<file path="src/rtl/manchester_frame_sync_pkg.sv">
// mfs_pkg: shared FSM state type and error_code values for the frame sync block
package mfs_pkg;
  typedef enum logic [1:0] {HUNT, CAPTURE, CHECK} state_t;
  localparam logic [1:0] ERR_NONE = 2'd0;
  localparam logic [1:0] ERR_CHECK = 2'd1;
  localparam logic [1:0] ERR_TIMEOUT = 2'd2;
endpackage

</file>
<file path="src/rtl/manchester_frame_sync_if.sv">
// manchester_frame_sync_if: bit strobe/restart in, frame results and counters out (master drives bits, slave decodes)
interface manchester_frame_sync_if #(parameter int FRAME_BITS = 160);
  logic restart;
  logic serial_clock;
  logic serial_data;
  logic [FRAME_BITS-1:0] frame_data;
  logic frame_valid;
  logic frame_error;
  logic [1:0] error_code;
  logic busy;
  logic [7:0] frames_ok;
  logic [7:0] frames_bad;
  modport master (
    output restart, serial_clock, serial_data,
    input frame_data, frame_valid, frame_error, error_code, busy, frames_ok, frames_bad
  );
  modport slave (
    input restart, serial_clock, serial_data,
    output frame_data, frame_valid, frame_error, error_code, busy, frames_ok, frames_bad
  );
endinterface

</file>
<file path="src/rtl/manchester_frame_sync_sat_counter.sv">
// sat_counter: clock/reset/inc in, count out; counts inc pulses and holds at all-ones
module sat_counter #(parameter int WIDTH = 8) (
  input  logic             clock,
  input  logic             reset,
  input  logic             inc,
  output logic [WIDTH-1:0] count
);
  logic [WIDTH-1:0] count_q, count_d;
  always_comb count_d = (inc && count_q != '1) ? count_q + 1'b1 : count_q;
  always_ff @(posedge clock or posedge reset)
    if (reset) count_q <= '0;
    else count_q <= count_d;
  assign count = count_q;
endmodule

</file>
<file path="src/rtl/manchester_frame_sync.sv">
// manchester_frame_sync: clock/reset plus slave bus; hunts a sliding-window preamble, captures and checks a payload, commits good frames
module manchester_frame_sync
  import mfs_pkg::*;
#(
  parameter int unsigned PREAMBLE_BITS = 32,
  parameter logic [PREAMBLE_BITS-1:0] PREAMBLE = 32'hFFFF_FFFF,
  parameter int unsigned FRAME_BITS = 160,
  parameter logic [FRAME_BITS-1:0] CHECK_MASK = 160'h0,
  parameter logic [FRAME_BITS-1:0] CHECK_VALUE = 160'h0,
  parameter int unsigned TIMEOUT_CYCLES = 4096
) (
  input logic clock,
  input logic reset,
  manchester_frame_sync_if.slave bus
);
  localparam int PW = $clog2(PREAMBLE_BITS + 1);
  localparam int BW = $clog2(FRAME_BITS + 1);
  localparam int IW = $clog2(TIMEOUT_CYCLES + 1);
  localparam logic [PW-1:0] PRE_FULL = PW'(PREAMBLE_BITS);
  localparam logic [PW-1:0] PRE_ARM = PW'(PREAMBLE_BITS - 1);
  localparam logic [BW-1:0] BIT_LAST = BW'(FRAME_BITS - 1);
  localparam logic [IW-1:0] IDLE_LAST = IW'(TIMEOUT_CYCLES - 1);
  state_t state_q, state_d;
  logic [PREAMBLE_BITS-1:0] pre_sr_q, pre_sr_d, pre_shift;
  logic [PW-1:0] pre_cnt_q, pre_cnt_d;
  logic [FRAME_BITS-1:0] frame_sr_q, frame_sr_d, frame_shift;
  logic [BW-1:0] bit_cnt_q, bit_cnt_d;
  logic [IW-1:0] idle_q, idle_d;
  logic [FRAME_BITS-1:0] frame_data_q, frame_data_d;
  logic frame_valid_q, frame_valid_d;
  logic frame_error_q, frame_error_d;
  logic [1:0] error_code_q, error_code_d;
  logic strobe, check_ok;
  assign strobe = bus.serial_clock;
  assign pre_shift = PREAMBLE_BITS'({pre_sr_q, bus.serial_data});
  assign frame_shift = FRAME_BITS'({frame_sr_q, bus.serial_data});
  assign check_ok = (frame_sr_q & CHECK_MASK) == CHECK_VALUE;
  // Every path back to HUNT wipes the preamble window so a stale window can never match.
  always_comb begin
    state_d = state_q;
    pre_sr_d = pre_sr_q;
    pre_cnt_d = pre_cnt_q;
    frame_sr_d = frame_sr_q;
    bit_cnt_d = bit_cnt_q;
    idle_d = idle_q;
    frame_data_d = frame_data_q;
    frame_valid_d = 1'b0;
    frame_error_d = 1'b0;
    error_code_d = error_code_q;
    if (bus.restart) begin
      state_d = HUNT;
      pre_sr_d = '0;
      pre_cnt_d = '0;
      bit_cnt_d = '0;
      idle_d = '0;
    end else begin
      case (state_q)
        HUNT: if (strobe) begin
          pre_sr_d = pre_shift;
          pre_cnt_d = pre_cnt_q + PW'(pre_cnt_q != PRE_FULL);
          // Once the window is full it keeps sliding, so noise ahead of the preamble is tolerated.
          if (pre_cnt_q >= PRE_ARM && pre_shift == PREAMBLE) begin
            state_d = CAPTURE;
            bit_cnt_d = '0;
            idle_d = '0;
          end
        end
        CAPTURE: if (strobe) begin
          frame_sr_d = frame_shift;
          bit_cnt_d = bit_cnt_q + 1'b1;
          idle_d = '0;
          state_d = (bit_cnt_q == BIT_LAST) ? CHECK : CAPTURE;
        end else if (idle_q == IDLE_LAST) begin
          state_d = HUNT;
          pre_sr_d = '0;
          pre_cnt_d = '0;
          frame_error_d = 1'b1;
          error_code_d = ERR_TIMEOUT;
        end else begin
          idle_d = idle_q + 1'b1;
        end
        CHECK: begin
          state_d = HUNT;
          pre_sr_d = '0;
          pre_cnt_d = '0;
          frame_data_d = check_ok ? frame_sr_q : frame_data_q;
          frame_valid_d = check_ok;
          frame_error_d = !check_ok;
          error_code_d = check_ok ? ERR_NONE : ERR_CHECK;
        end
        default: state_d = HUNT;
      endcase
    end
  end
  always_ff @(posedge clock or posedge reset)
    if (reset) begin
      state_q <= HUNT;
      pre_sr_q <= '0;
      pre_cnt_q <= '0;
      frame_sr_q <= '0;
      bit_cnt_q <= '0;
      idle_q <= '0;
      frame_data_q <= '0;
      frame_valid_q <= 1'b0;
      frame_error_q <= 1'b0;
      error_code_q <= ERR_NONE;
    end else begin
      state_q <= state_d;
      pre_sr_q <= pre_sr_d;
      pre_cnt_q <= pre_cnt_d;
      frame_sr_q <= frame_sr_d;
      bit_cnt_q <= bit_cnt_d;
      idle_q <= idle_d;
      frame_data_q <= frame_data_d;
      frame_valid_q <= frame_valid_d;
      frame_error_q <= frame_error_d;
      error_code_q <= error_code_d;
    end
  sat_counter #(.WIDTH(8)) u_ok (.clock(clock), .reset(reset), .inc(frame_valid_d), .count(bus.frames_ok));
  sat_counter #(.WIDTH(8)) u_bad (.clock(clock), .reset(reset), .inc(frame_error_d), .count(bus.frames_bad));
  assign bus.frame_data = frame_data_q;
  assign bus.frame_valid = frame_valid_q;
  assign bus.frame_error = frame_error_q;
  assign bus.error_code = error_code_q;
  assign bus.busy = state_q != HUNT;
endmodule

</file>
<file path="src/flat_wrapper.sv">
// flat-port wrapper written by rule: the top's interface ports become plain ports
module manchester_frame_sync_flat import mfs_pkg::*;
#(
  parameter int unsigned PREAMBLE_BITS = 32,
  parameter logic [PREAMBLE_BITS-1:0] PREAMBLE = 32'hFFFF_FFFF,
  parameter int unsigned FRAME_BITS = 160,
  parameter logic [FRAME_BITS-1:0] CHECK_MASK = 160'h0,
  parameter logic [FRAME_BITS-1:0] CHECK_VALUE = 160'h0,
  parameter int unsigned TIMEOUT_CYCLES = 4096
)
  (clock, reset, bus_restart, bus_serial_clock, bus_serial_data, bus_frame_data, bus_frame_valid, bus_frame_error, bus_error_code, bus_busy, bus_frames_ok, bus_frames_bad);
  manchester_frame_sync_if #(.FRAME_BITS(FRAME_BITS)) bus_i ();
  input logic clock;
  input logic reset;
  input wire logic [$bits(bus_i.restart)-1:0] bus_restart;
  input wire logic [$bits(bus_i.serial_clock)-1:0] bus_serial_clock;
  input wire logic [$bits(bus_i.serial_data)-1:0] bus_serial_data;
  output wire logic [$bits(bus_i.frame_data)-1:0] bus_frame_data;
  output wire logic [$bits(bus_i.frame_valid)-1:0] bus_frame_valid;
  output wire logic [$bits(bus_i.frame_error)-1:0] bus_frame_error;
  output wire logic [$bits(bus_i.error_code)-1:0] bus_error_code;
  output wire logic [$bits(bus_i.busy)-1:0] bus_busy;
  output wire logic [$bits(bus_i.frames_ok)-1:0] bus_frames_ok;
  output wire logic [$bits(bus_i.frames_bad)-1:0] bus_frames_bad;
  assign bus_i.restart = bus_restart;
  assign bus_i.serial_clock = bus_serial_clock;
  assign bus_i.serial_data = bus_serial_data;
  assign bus_frame_data = bus_i.frame_data;
  assign bus_frame_valid = bus_i.frame_valid;
  assign bus_frame_error = bus_i.frame_error;
  assign bus_error_code = bus_i.error_code;
  assign bus_busy = bus_i.busy;
  assign bus_frames_ok = bus_i.frames_ok;
  assign bus_frames_bad = bus_i.frames_bad;
  manchester_frame_sync #(.PREAMBLE_BITS(PREAMBLE_BITS), .PREAMBLE(PREAMBLE), .FRAME_BITS(FRAME_BITS), .CHECK_MASK(CHECK_MASK), .CHECK_VALUE(CHECK_VALUE), .TIMEOUT_CYCLES(TIMEOUT_CYCLES)) u_core (.clock(clock), .reset(reset), .bus(bus_i));
endmodule
</file>
<file path="config.mk">
export PLATFORM = asap7
export DESIGN_NAME = manchester_frame_sync_flat
export DESIGN_NICKNAME = d
export VERILOG_FILES = /design/src/rtl/manchester_frame_sync_pkg.sv /design/src/rtl/manchester_frame_sync_if.sv /design/src/rtl/manchester_frame_sync_sat_counter.sv /design/src/rtl/manchester_frame_sync.sv /design/src/flat_wrapper.sv
export SDC_FILE = /design/constraint.sdc
export NUM_CORES = 1
export LEC_CHECK = 0
export BUFFER_PORTS_ARGS = -buffer_cell BUFx2_ASAP7_75t_R
export CAP_MARGIN = 20
export CORE_ASPECT_RATIO = 0.7
export CORE_UTILIZATION = 50
export CORNER = BC
export CTS_CLUSTER_DIAMETER = 25
export DETAILED_ROUTE_END_ITERATION = 12
export PLACE_DENSITY_LB_ADDON = 0.08
export SYNTH_ARGS = -nofsm -noshare
export SYNTH_HDL_FRONTEND = slang
export SYNTH_SLANG_ARGS = --single-unit
</file>
<file path="constraint.sdc">
# times in ps, capacitances in fF
create_clock -name clock -period 1060 [get_ports clock]
set_input_delay 106 -clock clock [delete_from_list [all_inputs] [get_ports clock]]
set_output_delay 106 -clock clock [all_outputs]
set_load 1 [all_outputs]
</file>
### After elaboration in Yosys (flattened, before gate mapping)

Cells that the tools add are included.

* input port bits: 5
* word-level logic and storage cells: 88
* register bits after elaboration: 400
* output and inout bits: 181

* mux-type cells: 37
* reductions and logical operators: 15
* add/subtract/negate cells: 5
* eq/ne operators: 17
* magnitude comparators: 1
* bitwise logic cells: 1

Operator list (number)
* 31-bit 2-to-1 mux: 4
* 31-bit one-hot mux with 3 select lines: 1
* 13-bit 2-to-1 mux: 5
* 32-bit == test (second input constant): 1
* 8-bit 2-to-1 mux: 4
* 13-bit one-hot mux with 2 select lines: 1
* 8-bit by 1-bit adder with 8-bit output (second input constant): 3
* 6-bit 2-to-1 mux: 4
* 6-bit one-hot mux with 3 select lines: 1
* 2-bit 2-to-1 mux: 8
* 8-bit != test (second input constant): 2
* 8-bit one-hot mux with 2 select lines: 1
* 4-bit AND reduction: 4
* 13-bit by 1-bit adder with 13-bit output (second input constant): 1
* 13-bit by 12-bit == test with 1-bit output (second input constant): 1
* 3-bit != test (second input constant): 3
* 8-bit == test (second input constant): 1
* 2-bit one-hot mux with 2 select lines: 2
* 6-bit by 1-bit adder with 6-bit output: 1
* 6-bit by 5-bit >= comparator with 1-bit output (second input constant): 1
* 1-bit 2-to-1 mux: 6
* 3-bit by 2-bit != test with 1-bit output (second input constant): 2
* 6-bit != test (second input constant): 1
* 3-bit AND reduction: 2
* other kinds (13): 16

### Longest topological paths before layout

Gate-level depths: netlist (run 1).

* depth in word-level cells: 6
* mapped depth: 8
* depth with buffers taken out: 6

### Modules after synthesis

Synthesis (run 1) repeated with hierarchy kept, for this count alone.

* cells, all modules: 1572
* area total of the unflattened synthesis: 255.704 um2

Modules (own cells, without submodules)
* manchester_frame_sync: cells an instance 1482, area an instance 243.078 um2, times used 1, sequential area each 145.188 um2
* sat_counter: cells an instance 45, area an instance 6.313 um2, times used 2, sequential area each 3.033 um2

### Worst setup path before layout (run 1)

Ideal clock, no wire load.

* path type: input-to-reg
* start: in bus_restart
* end: reg u_core.u_bad.count_q[5], in the netlist u_core.u_bad.count[5]
* slack: 782.9 ps
* arrival time: 261.7 ps
* stages on the path: 8
* path buffers: 2
* data required time: 1044.6 ps
* library setup time: 15.4 ps
* cells stage by stage: INVx1 -> AND3x1 -> BUFx3 -> AND2x2 -> OA211x2 -> BUFx6f -> AND5x1 -> XNOR2x1

* word-level cells in the longest chain between the ends: 2

RTL lines
* from (decl): RTL line flat_wrapper.sv:15 `input wire logic [$bits(bus_i.restart)-1:0] bus_restart;`
* 1-bit 2-to-1 mux: RTL line manchester_frame_sync.sv:50 `if (bus.restart) begin`
* 1-bit logical AND: RTL line manchester_frame_sync_sat_counter.sv:9 `always_comb count_d = (inc && count_q != '1) ? count_q + 1'b1 : count_q;`
* to (signal assigned): RTL line manchester_frame_sync_sat_counter.sv:12 `else count_q <= count_d;`
* to (decl): RTL line manchester_frame_sync_sat_counter.sv:8 `logic [WIDTH-1:0] count_q, count_d;`

No other way between the ends.
A chain may end at the register's enable or synchronous reset.

### Worst setup path in the final report (run 1)

* start: reg u_core.state_q[0]
* end: reg u_core.frame_data_q[58], in the netlist u_core.bus.frame_data[58]

* word-level cells in the longest chain between the ends: 2

RTL lines
* from (decl): RTL line manchester_frame_sync.sv:23 `state_t state_q, state_d;`
* from (signal assigned): RTL line manchester_frame_sync.sv:108 `state_q <= state_d;`
* 2-bit == test: RTL line manchester_frame_sync.sv:57 `case (state_q)`
* 2-bit AND reduction (no source line)
* to (signal assigned): RTL line manchester_frame_sync.sv:114 `frame_data_q <= frame_data_d;`
* to (decl): RTL line manchester_frame_sync.sv:29 `logic [FRAME_BITS-1:0] frame_data_q, frame_data_d;`

No other way between the ends.

==> results of run 1 <==
-- power by group --
part           switching, mW  internal [mW]
clock network          0.191          0.205
logic                 0.0511         0.0275
registers            0.00637          0.454
-- through the flow --
stage,std cells,util [%],total power [mW]
5_1_grt,2263,58.53,0.9609
3_5_place_dp,2227,56.75,0.5497
4_1_cts,2261,58.40,0.9410
6_report,2263,58.53,0.9352
3_3_place_gp,2226,56.69,0.5492
2_1_floorplan,1961,-,0.5486
-- worst max-delay path, stage by stage, from the launching register on --
cell	delay, ps
DFFASRHQNx1	59
INVx1	23
OR3x1	30
INVx3	29
BUFx6f	32
NAND2x1	43
OA21x2	21
-- cells in the final DEF, fill, tap and decap left out, types with 22 or more instances in the layout --
| cell type | Yosys | final |
|---|---|---|
| OAI22x1 | 33 | 33 |
| TIEHIx1 | 1 | 399 |
| INVx1 | 205 | 203 |
| OA21x2 | 173 | 173 |
| NAND2x1 | 180 | 179 |
| BUFx2 | 96 | 186 |
| DFFASRHQNx1 | 399 | 399 |
| AND3x1 | 167 | 166 |
| AOI21x1 | 168 | 168 |
| AO21x1 | 22 | 22 |
-- registers in the layout, indices dropped and copies added (netlist names) --
| name | count |
|---|---|
| u_core.pre_cnt_q | 6 |
| u_core.idle_q | 13 |
| u_core.frame_sr_q | 160 |
| u_core.state_q | 2 |
| u_core.bus.frame_data | 160 |
| u_core.bus.error_code | 1 |
| u_core.u_bad.count | 8 |
| u_core.bus.frame_error | 1 |
| u_core.u_ok.count | 8 |
| u_core.pre_sr_q | 31 |
| u_core.bus.frame_valid | 1 |
| u_core.bit_cnt_q | 8 |
-- layout make-up --
| type | instances | area (um^2) | share of cell area (%) |
|---|---|---|---|
| tie | 400 | 17.50 | 5.966 |
| tap | 173 | 5.045 | 1.720 |
| multi-input combinational | 853 | 86.37 | 29.45 |
| sequential | 399 | 151.3 | 51.58 |
| timing repair buffer | 199 | 15.79 | 5.385 |
| clock inverter | 3 | 0.4666 | 0.1591 |
| clock buffer | 31 | 7.800 | 2.660 |
| inverter | 205 | 9.025 | 3.078 |
-- per-layer routing --
layer / wire length [um] / up-vias / part of all wire, % / GRT usage [%]
M4: 379 / 155 / 8.4 / 1.851
M1: - / 5742 / - / -
M6: 0 / 0 / 0 / 0
M5: 145 / 0 / 3.2 / 1.686
M3: 2170 / 839 / 48 / 17.04
M7: 0 / - / 0 / 0
M2: 1803 / 9215 / 40 / 23.24
-- worst paths after layout --
check                                               start                                     end  slack [ps]
min in group asynchronous                           reset  u_core.bus.frame_data[124]$_DFFE_PP0P_          48
hold / removal             u_core.pre_sr_q[3]$_DFFE_PP0P_          u_core.pre_sr_q[4]$_DFFE_PP0P_          39
max in group asynchronous                           reset   u_core.bus.frame_data[23]$_DFFE_PP0P_         789
setup / recovery            u_core.state_q[0]$_DFFE_PP0P_   u_core.bus.frame_data[58]$_DFFE_PP0P_         691
hold reg to reg            u_core.pre_sr_q[3]$_DFFE_PP0P_          u_core.pre_sr_q[4]$_DFFE_PP0P_          39
setup reg to reg            u_core.state_q[0]$_DFFE_PP0P_   u_core.bus.frame_data[58]$_DFFE_PP0P_         691
-- cells by family after synthesis --
kind of cell / synth area share (%)
and+or+nand+nor: 14.75
buffers and inverters: 6.620
AOI/OAI and AO/OA: 18.56
xor gates and xnor gates: 0.5732
other: 0.03439
DFF: 59.46
==> impl_metrics.ini, run 1 <==
[floorplan]
core_area_um2 = 501.0
rows = 69
start_util_pct = 50.77
die_h_um = 20.87
design.die.area_um2 = 604.4
die_x_um = 28.96
ioPinCount = 186

[layout]
syn_to_final_growth_pct = 15.28
antennaDiodeCount = 0
drive_above_1_share_pct = 20.57
final_nets = 2083
final_area_um2 = 293.2
nFillCells = 2630

[route]
routed_wl_um = 4499
vias = 15951
first_iter_violations = 454
vias_per_cell = 7.049
drtPass1Iterations = 3
final_antenna_net_count = 0
wire_per_inst_um = 1.988
drc = 0

[sta]
fin_setup_tns_ps = 0
setup_ws_ps = 690.8
rsz0062_at_grt = false
setup_viol = 0
tightest_slew_ps = 358.0
min_period_ps = 369.2
hold_viol = 0
slew_headroom_pct = -11.88
holdWs_ps = 38.58
finClkSkew_ps = 9.637
max_freq_mhz = 2709
period_share_pct = 34.83
maxSlewViolCount = 59

[yosys]
ys_seq_area_share_pct = 59.46
ys_ff_latch = 399
synthCells = 1563
synth.avg_cell_area_um2 = 0.1627
synth_cell_types = 31
synth_area_um2 = 254.4
synth-async-reset-ratio_pct = 100.0
post_synth_most_frequent_cells = DFFASRHQNx1 (399), INVx1 (205), NAND2x1 (180), OA21x2 (173), AOI21x1 (168)
yosysMostFrequentCell = DFFASRHQNx1
synth_top_area_share_pct = 59.46
synth.area.top_cells = DFFASRHQNx1 (59%), AOI21x1 (7.7%), OA21x2 (6.9%)
synth_top_cell_by_area = DFFASRHQNx1
synth_warnings = 1
yosys_most_used_dff = DFFASRHQNx1

[clock_tree]
clock-sinks = 399
cts_tree = done
cts-buffers-inserted = 20
cts_resized = 0
post-cts-setup-buffer-count = 0
ctsRootBufferMaster = BUFx8
path_clk_slew_ps = 15
insertion_delay_ps = 73
cts_hold_buf = 0
htreeDepth = 1
clockBufferDepth = 3

[setup_path]
ff2ff_path_depth = 6
worstPathRequired_ps = 1112
path_max_fanout = 139
worst-setup-path-type = register to register
endpoint_kind = register
arrival_ps = 422
cp-start-kind = register

[power_and_ir_drop]
power_density_nw_per_um2 = 3189
p_leak_nw = 141.0
ir_worst_vdd_uv = 1922

[global_routing]
grt_max_degree = 140
grt_pass1_wl_um = 7228
grt.total_usage_pct = 8.863
overflow = 0
grt_pass1_vias = 14042

[place]
dp_hpwl_um = 2901
place_congestion = 0.5509
place_area_um2 = 284.3
place_ws_ps = 657.6
place.port_buffers = 184

[min_path]
whs_path_depth = 1
min_path_type = register to register

[outcome]
status = finished with violations
failed_checks = max-slew violations

[job]
max_cap_violations = 0
Power figures use the tool's default switching activity.
==> run 2, diff against run 1 <==
ABC_AREA = 1   (was default)
clock period = 345 ps   (was 1060 ps; I/O delays follow)
==> run 2 against run 1 <==
Net effect: largest cell class unchanged; critical endpoint is now u_core.bus.frame_data[123]$_DFFE_PP0P_; the flow finishes with violations (max-slew violations, negative setup slack); first-iteration DRC count decreased by 7.7%; synthesized cell count is 18% higher; area after synthesis grew 3.4%; total power rose to 4.6 times the previous value.
==> impl_metrics.ini, run 2 <==
[clock_tree]
htreeDepth = 1
ctsRootBufferMaster = BUFx8
path_clk_slew_ps = 16
insertion_delay_ps = 72
cts-buffers-inserted = 20
cts_hold_buf = 9
clock-sinks = 399
post-cts-setup-buffer-count = 0
cts_tree = done
cts_resized = 0
clockBufferDepth = 3

[global_routing]
overflow = 0
grt_pass1_wl_um = 7701
grt_pass1_vias = 15113
grt.total_usage_pct = 9.128
grt_max_degree = 143

[floorplan]
design.die.area_um2 = 623.2
rows = 70
ioPinCount = 186
core_area_um2 = 517.4
start_util_pct = 50.83
die_x_um = 29.41
die_h_um = 21.19

[setup_path]
worstPathRequired_ps = 401
reg2reg_slack_ps = -28
endpoint_kind = register
worst-setup-path-type = register to register
path_max_fanout = 142
arrival_ps = 429
cp-start-kind = register

[yosys]
synth_warnings = 1
synth.avg_cell_area_um2 = 0.1420
ys_ff_latch = 399
ys_seq_area_share_pct = 57.51
yosysMostFrequentCell = DFFASRHQNx1
synth-async-reset-ratio_pct = 100.0
synth_top_area_share_pct = 57.51
synth_area_um2 = 263.0
synth_cell_types = 29
synthCells = 1852
synth.area.top_cells = DFFASRHQNx1 (58%), AO21x1 (12%), NOR2x1 (7.1%)
yosys_most_used_dff = DFFASRHQNx1
synth_top_cell_by_area = DFFASRHQNx1
post_synth_most_frequent_cells = DFFASRHQNx1 (399), INVx1 (394), AO21x1 (356), NOR2x1 (213), AND3x1 (163)

[job]
max_cap_violations = 0

[layout]
multi_input_area_um2 = 86.75
antennaDiodeCount = 0
syn_to_final_growth_pct = 15.39
stdcell_count = 2579
final_cell_mix = DFFASRHQNx1 (399), TIEHIx1 (399), INVx1 (393), AO21x1 (356), NOR2x1 (212)
final_nets = 2394
regArea_um2 = 151.3
drive_above_1_share_pct = 14.32
final_core_util_pct = 58.65
nFillCells = 2863

[sta]
slew_headroom_pct = -73.41
hold_viol = 0
setup_ws_ps = -27.78
period_share_pct = 108.1
tightest_slew_ps = 554.9
min_period_ps = 372.8
fin_setup_tns_ps = -854.6
finClkSkew_ps = 7.813
rsz0062_at_grt = false
max_freq_mhz = 2683
setup_viol = 50
maxSlewViolCount = 89

[route]
vias = 16987
first_iter_violations = 419
final_antenna_net_count = 0
routed_wl_um = 4825
drc = 0
wire_per_inst_um = 1.871
drtPass1Iterations = 4
vias_per_cell = 6.587

[power_and_ir_drop]
p_leak_nw = 140.3
power_density_nw_per_um2 = 14250
ir_worst_vdd_uv = 8774

[outcome]
failed_checks = max-slew violations, negative setup slack
status = finished with violations

[min_path]
min_path_type = input pin to register

[place]
dp.cells = 2534
place.port_buffers = 184
place_ws_ps = 69.31
dp_hpwl_um = 3178
place_congestion = 0.5513
run 2: cells by family after synthesis:
logic type	synth area share (%)
other cells	0.03326
flops	57.51
buf+inv	9.496
compound gates	14.56
xor+xnor	0.7317
simple gates	17.67
run 2: worst max-delay path, cell delays in order (launching register included):
cell and delay, ps:
DFFASRHQNx1 61, NOR2x2 16, BUFx6f 31, AND3x1 60, AO21x1 14
run 2: worst paths after layout:
| check | endpoint | startpoint | depth (start not counted) |
|---|---|---|---|
| max in group asynchronous | u_core.frame_sr_q[139]$_DFFE_PP0P_ | reset | 6 |
| min in group asynchronous | u_core.frame_sr_q[59]$_DFFE_PP0P_ | reset | 5 |
| hold / removal | u_core.bus.frame_valid$_DFF_PP0_ | bus_restart | 3 |
| setup reg to reg | u_core.bus.frame_data[123]$_DFFE_PP0P_ | u_core.state_q[1]$_DFFE_PP0P_ | 4 |
| hold reg to reg | u_core.u_bad.count[2]$_DFFE_PP0P_ | u_core.u_bad.count[2]$_DFFE_PP0P_ | 1 |
| setup / recovery | u_core.bus.frame_data[123]$_DFFE_PP0P_ | u_core.state_q[1]$_DFFE_PP0P_ | 4 |
run 2: metrics by stage:
stage	hold WS [ps]	total power, mW	area (um^2)
after floorplan	36.95	3.009	280.4
after global placement	38.12	3.101	294.7
after detailed placement	38.15	3.117	294.7
after CTS	1.659	4.341	303.5
after global routing	1.197	4.464	303.5
final	5.415	4.325	303.5
run 2: cell type report:
cell class / count / share of cell area, %
clock buffer: 28 / 2.469
clock inverter: 8 / 0.2162
inverter: 399 / 5.818
multi-input combinational: 952 / 28.59
sequential: 399 / 49.84
tap: 176 / 1.691
tie: 400 / 5.765
timing repair buffer: 217 / 5.616
run 2: power by group:
part	internal, mW	switching (mW)
sequential	1.79	0.278
combinational	0.464	0.562
clock	0.622	0.605
total	2.88	1.45
run 2: layer usage:
layer	routed length, um	vias up	share of wire (%)	global-route usage [%]
M4	362	164	7.5	1.746
M5	127	0	2.6	1.478
M1	-	6345	-	-
M7	0	-	0	0
M6	0	0	0	0
M2	1999	9671	41	23.63
M3	2335	807	48	18.12
==> run 3, diff against run 2 <==
HOLD_SLACK_MARGIN = 15.0   (was default)
==> run 3 against run 2 <==
Net effect: the run still ends with max-slew violations, negative setup slack unresolved; routed wire length grew 0.46%; sequential power about the same; first-iteration DRC count decreased by 3.8%; total power increased by 0.12%; register-to-register slack lost 21 ps; via count grew 0.26%; clock power about the same; worst setup slack got worse by 21 ps; combinational power is essentially flat; clock skew decreased by 0.058 ps; largest cell class unchanged; largest power group unchanged; highest routed layer unchanged.
==> impl_metrics.ini, run 3 (synthesis gave the netlist of run 2 again) <==
[sta]
maxSlewViolCount = 101
finClkSkew_ps = 7.756
slew_headroom_pct = -90.68
tightest_slew_ps = 610.2
max_freq_mhz = 2537
period_share_pct = 114.2
min_period_ps = 394.1
fin_setup_tns_ps = -2184
setup_ws_ps = -49.10
setup_viol = 67
hold_viol = 0
rsz0062_at_grt = false

[layout]
nFillCells = 2862
syn_to_final_growth_pct = 15.55
drive_above_1_share_pct = 14.53
final_cell_mix = DFFASRHQNx1 (399), TIEHIx1 (399), INVx1 (393), AO21x1 (356), NOR2x1 (212)
final_core_util_pct = 58.73
final_nets = 2400
antennaDiodeCount = 0

[power_and_ir_drop]
total_power_mw = 4.330
p_leak_nw = 140.6
ir_worst_vdd_uv = 8780
power_density_nw_per_um2 = 14250

[floorplan]
start_util_pct = 50.83
die_x_um = 29.41
rows = 70
ioPinCount = 186
design.die.area_um2 = 623.2
die_h_um = 21.19
core_area_um2 = 517.4

[outcome]
failed_checks = max-slew violations, negative setup slack
status = finished with violations

[place]
dp_hpwl_um = 3178
place_congestion = 0.5513
place.port_buffers = 184

[min_path]
min_path_type = input pin to register
whs_path_depth = 5

[global_routing]
grt_max_degree = 143
overflow = 0
grt_pass1_vias = 15126
grt.total_usage_pct = 9.165
grt_pass1_wl_um = 7721

[setup_path]
ff2ff_path_depth = 4
endpoint_kind = register
worst-setup-path-type = register to register
cp-start-kind = register
worstPathRequired_ps = 401
arrival_ps = 450
path_max_fanout = 142

[clock_tree]
clock-sinks = 399
ctsRootBufferMaster = BUFx8
cts_tree = done
path_clk_slew_ps = 16
clockBufferDepth = 3
cts-buffers-inserted = 20
insertion_delay_ps = 72
htreeDepth = 1
post-cts-setup-buffer-count = 0

[job]
max_cap_violations = 0

[route]
drtPass1Iterations = 4
final_antenna_net_count = 0
vias_per_cell = 6.588
drc = 0
vias = 17031
first_iter_violations = 403
wire_per_inst_um = 1.875
routed_wl_um = 4847
run 3: cell count changes in the layout (fill, tap and decap cells not counted), sizes merged:
cell | before | now
BUF | 245 | 251
run 3: metal layers:
metal / vias to the layer above / GRT usage (%) / share of wire, % / routed length (um)
M1: 6357 / - / - / -
M7: - / 0 / 0 / 0
M6: 0 / 0 / 0 / 0
M2: 9657 / 23.76 / 41 / 2006
M3: 852 / 18.20 / 48 / 2339
M4: 165 / 1.734 / 7.7 / 374
M5: 0 / 1.452 / 2.6 / 125
run 3: final timing paths:
kind                                                   start                                      to  slack [ps]
max                            u_core.state_q[1]$_DFFE_PP0P_  u_core.bus.frame_data[123]$_DFFE_PP0P_         -49
min                                          bus_serial_data          u_core.pre_sr_q[0]$_DFFE_PP0P_          19
max reg2reg                    u_core.state_q[1]$_DFFE_PP0P_  u_core.bus.frame_data[123]$_DFFE_PP0P_         -49
min reg2reg                u_core.u_bad.count[2]$_DFFE_PP0P_       u_core.u_bad.count[2]$_DFFE_PP0P_          39
max in group asynchronous                              reset   u_core.bus.frame_data[45]$_DFFE_PP0P_         239
min in group asynchronous                              reset        u_core.frame_sr_q[2]$_DFFE_PP0P_          28
run 3: power breakdown:
part	total (mW)	switching, mW	internal (mW)
Sequential	2.07	0.278	1.79
Combinational	1.03	0.564	0.468
Clock	1.23	0.605	0.622
run 3: metrics by stage:
stage               hold WS [ps]  cells  worst slack (ps)  area (um^2)
global placement           38.12   2534             72.76        294.7
global route               15.83   2585             47.46        303.9
detailed placement         38.15   2534             69.31        294.7
floorplan                  36.95   2250             60.85        280.4
CTS                        15.27   2584             63.64        303.8
finish                     19.24   2585            -49.10        303.9
run 3: cell type report:
type                            count  area [um^2]  area share [%]
Tie cell                          400        17.50           5.757
Timing Repair Buffer              223        17.48           5.752
Clock inverter                      8       0.6561          0.2159
Clock buffer                       28        7.494           2.466
Multi-Input combinational cell    952        86.75           28.54
Inverter                          399        17.66           5.810
Sequential cell                   399        151.3           49.77
Tap cell                          176        5.132           1.689
run 3: timing repair:
action                                 4_1_cts  5_1_grt
hold buffers                                14        1
gates resized for setup                      0        0
endpoints found under the hold margin       62        2
run 3: worst max-delay path: stages (launching register included):
cell and delay (ps):
DFFASRHQNx1 61, NOR2x2 16, BUFx6f 30, AND3x1 64, AO21x1 14
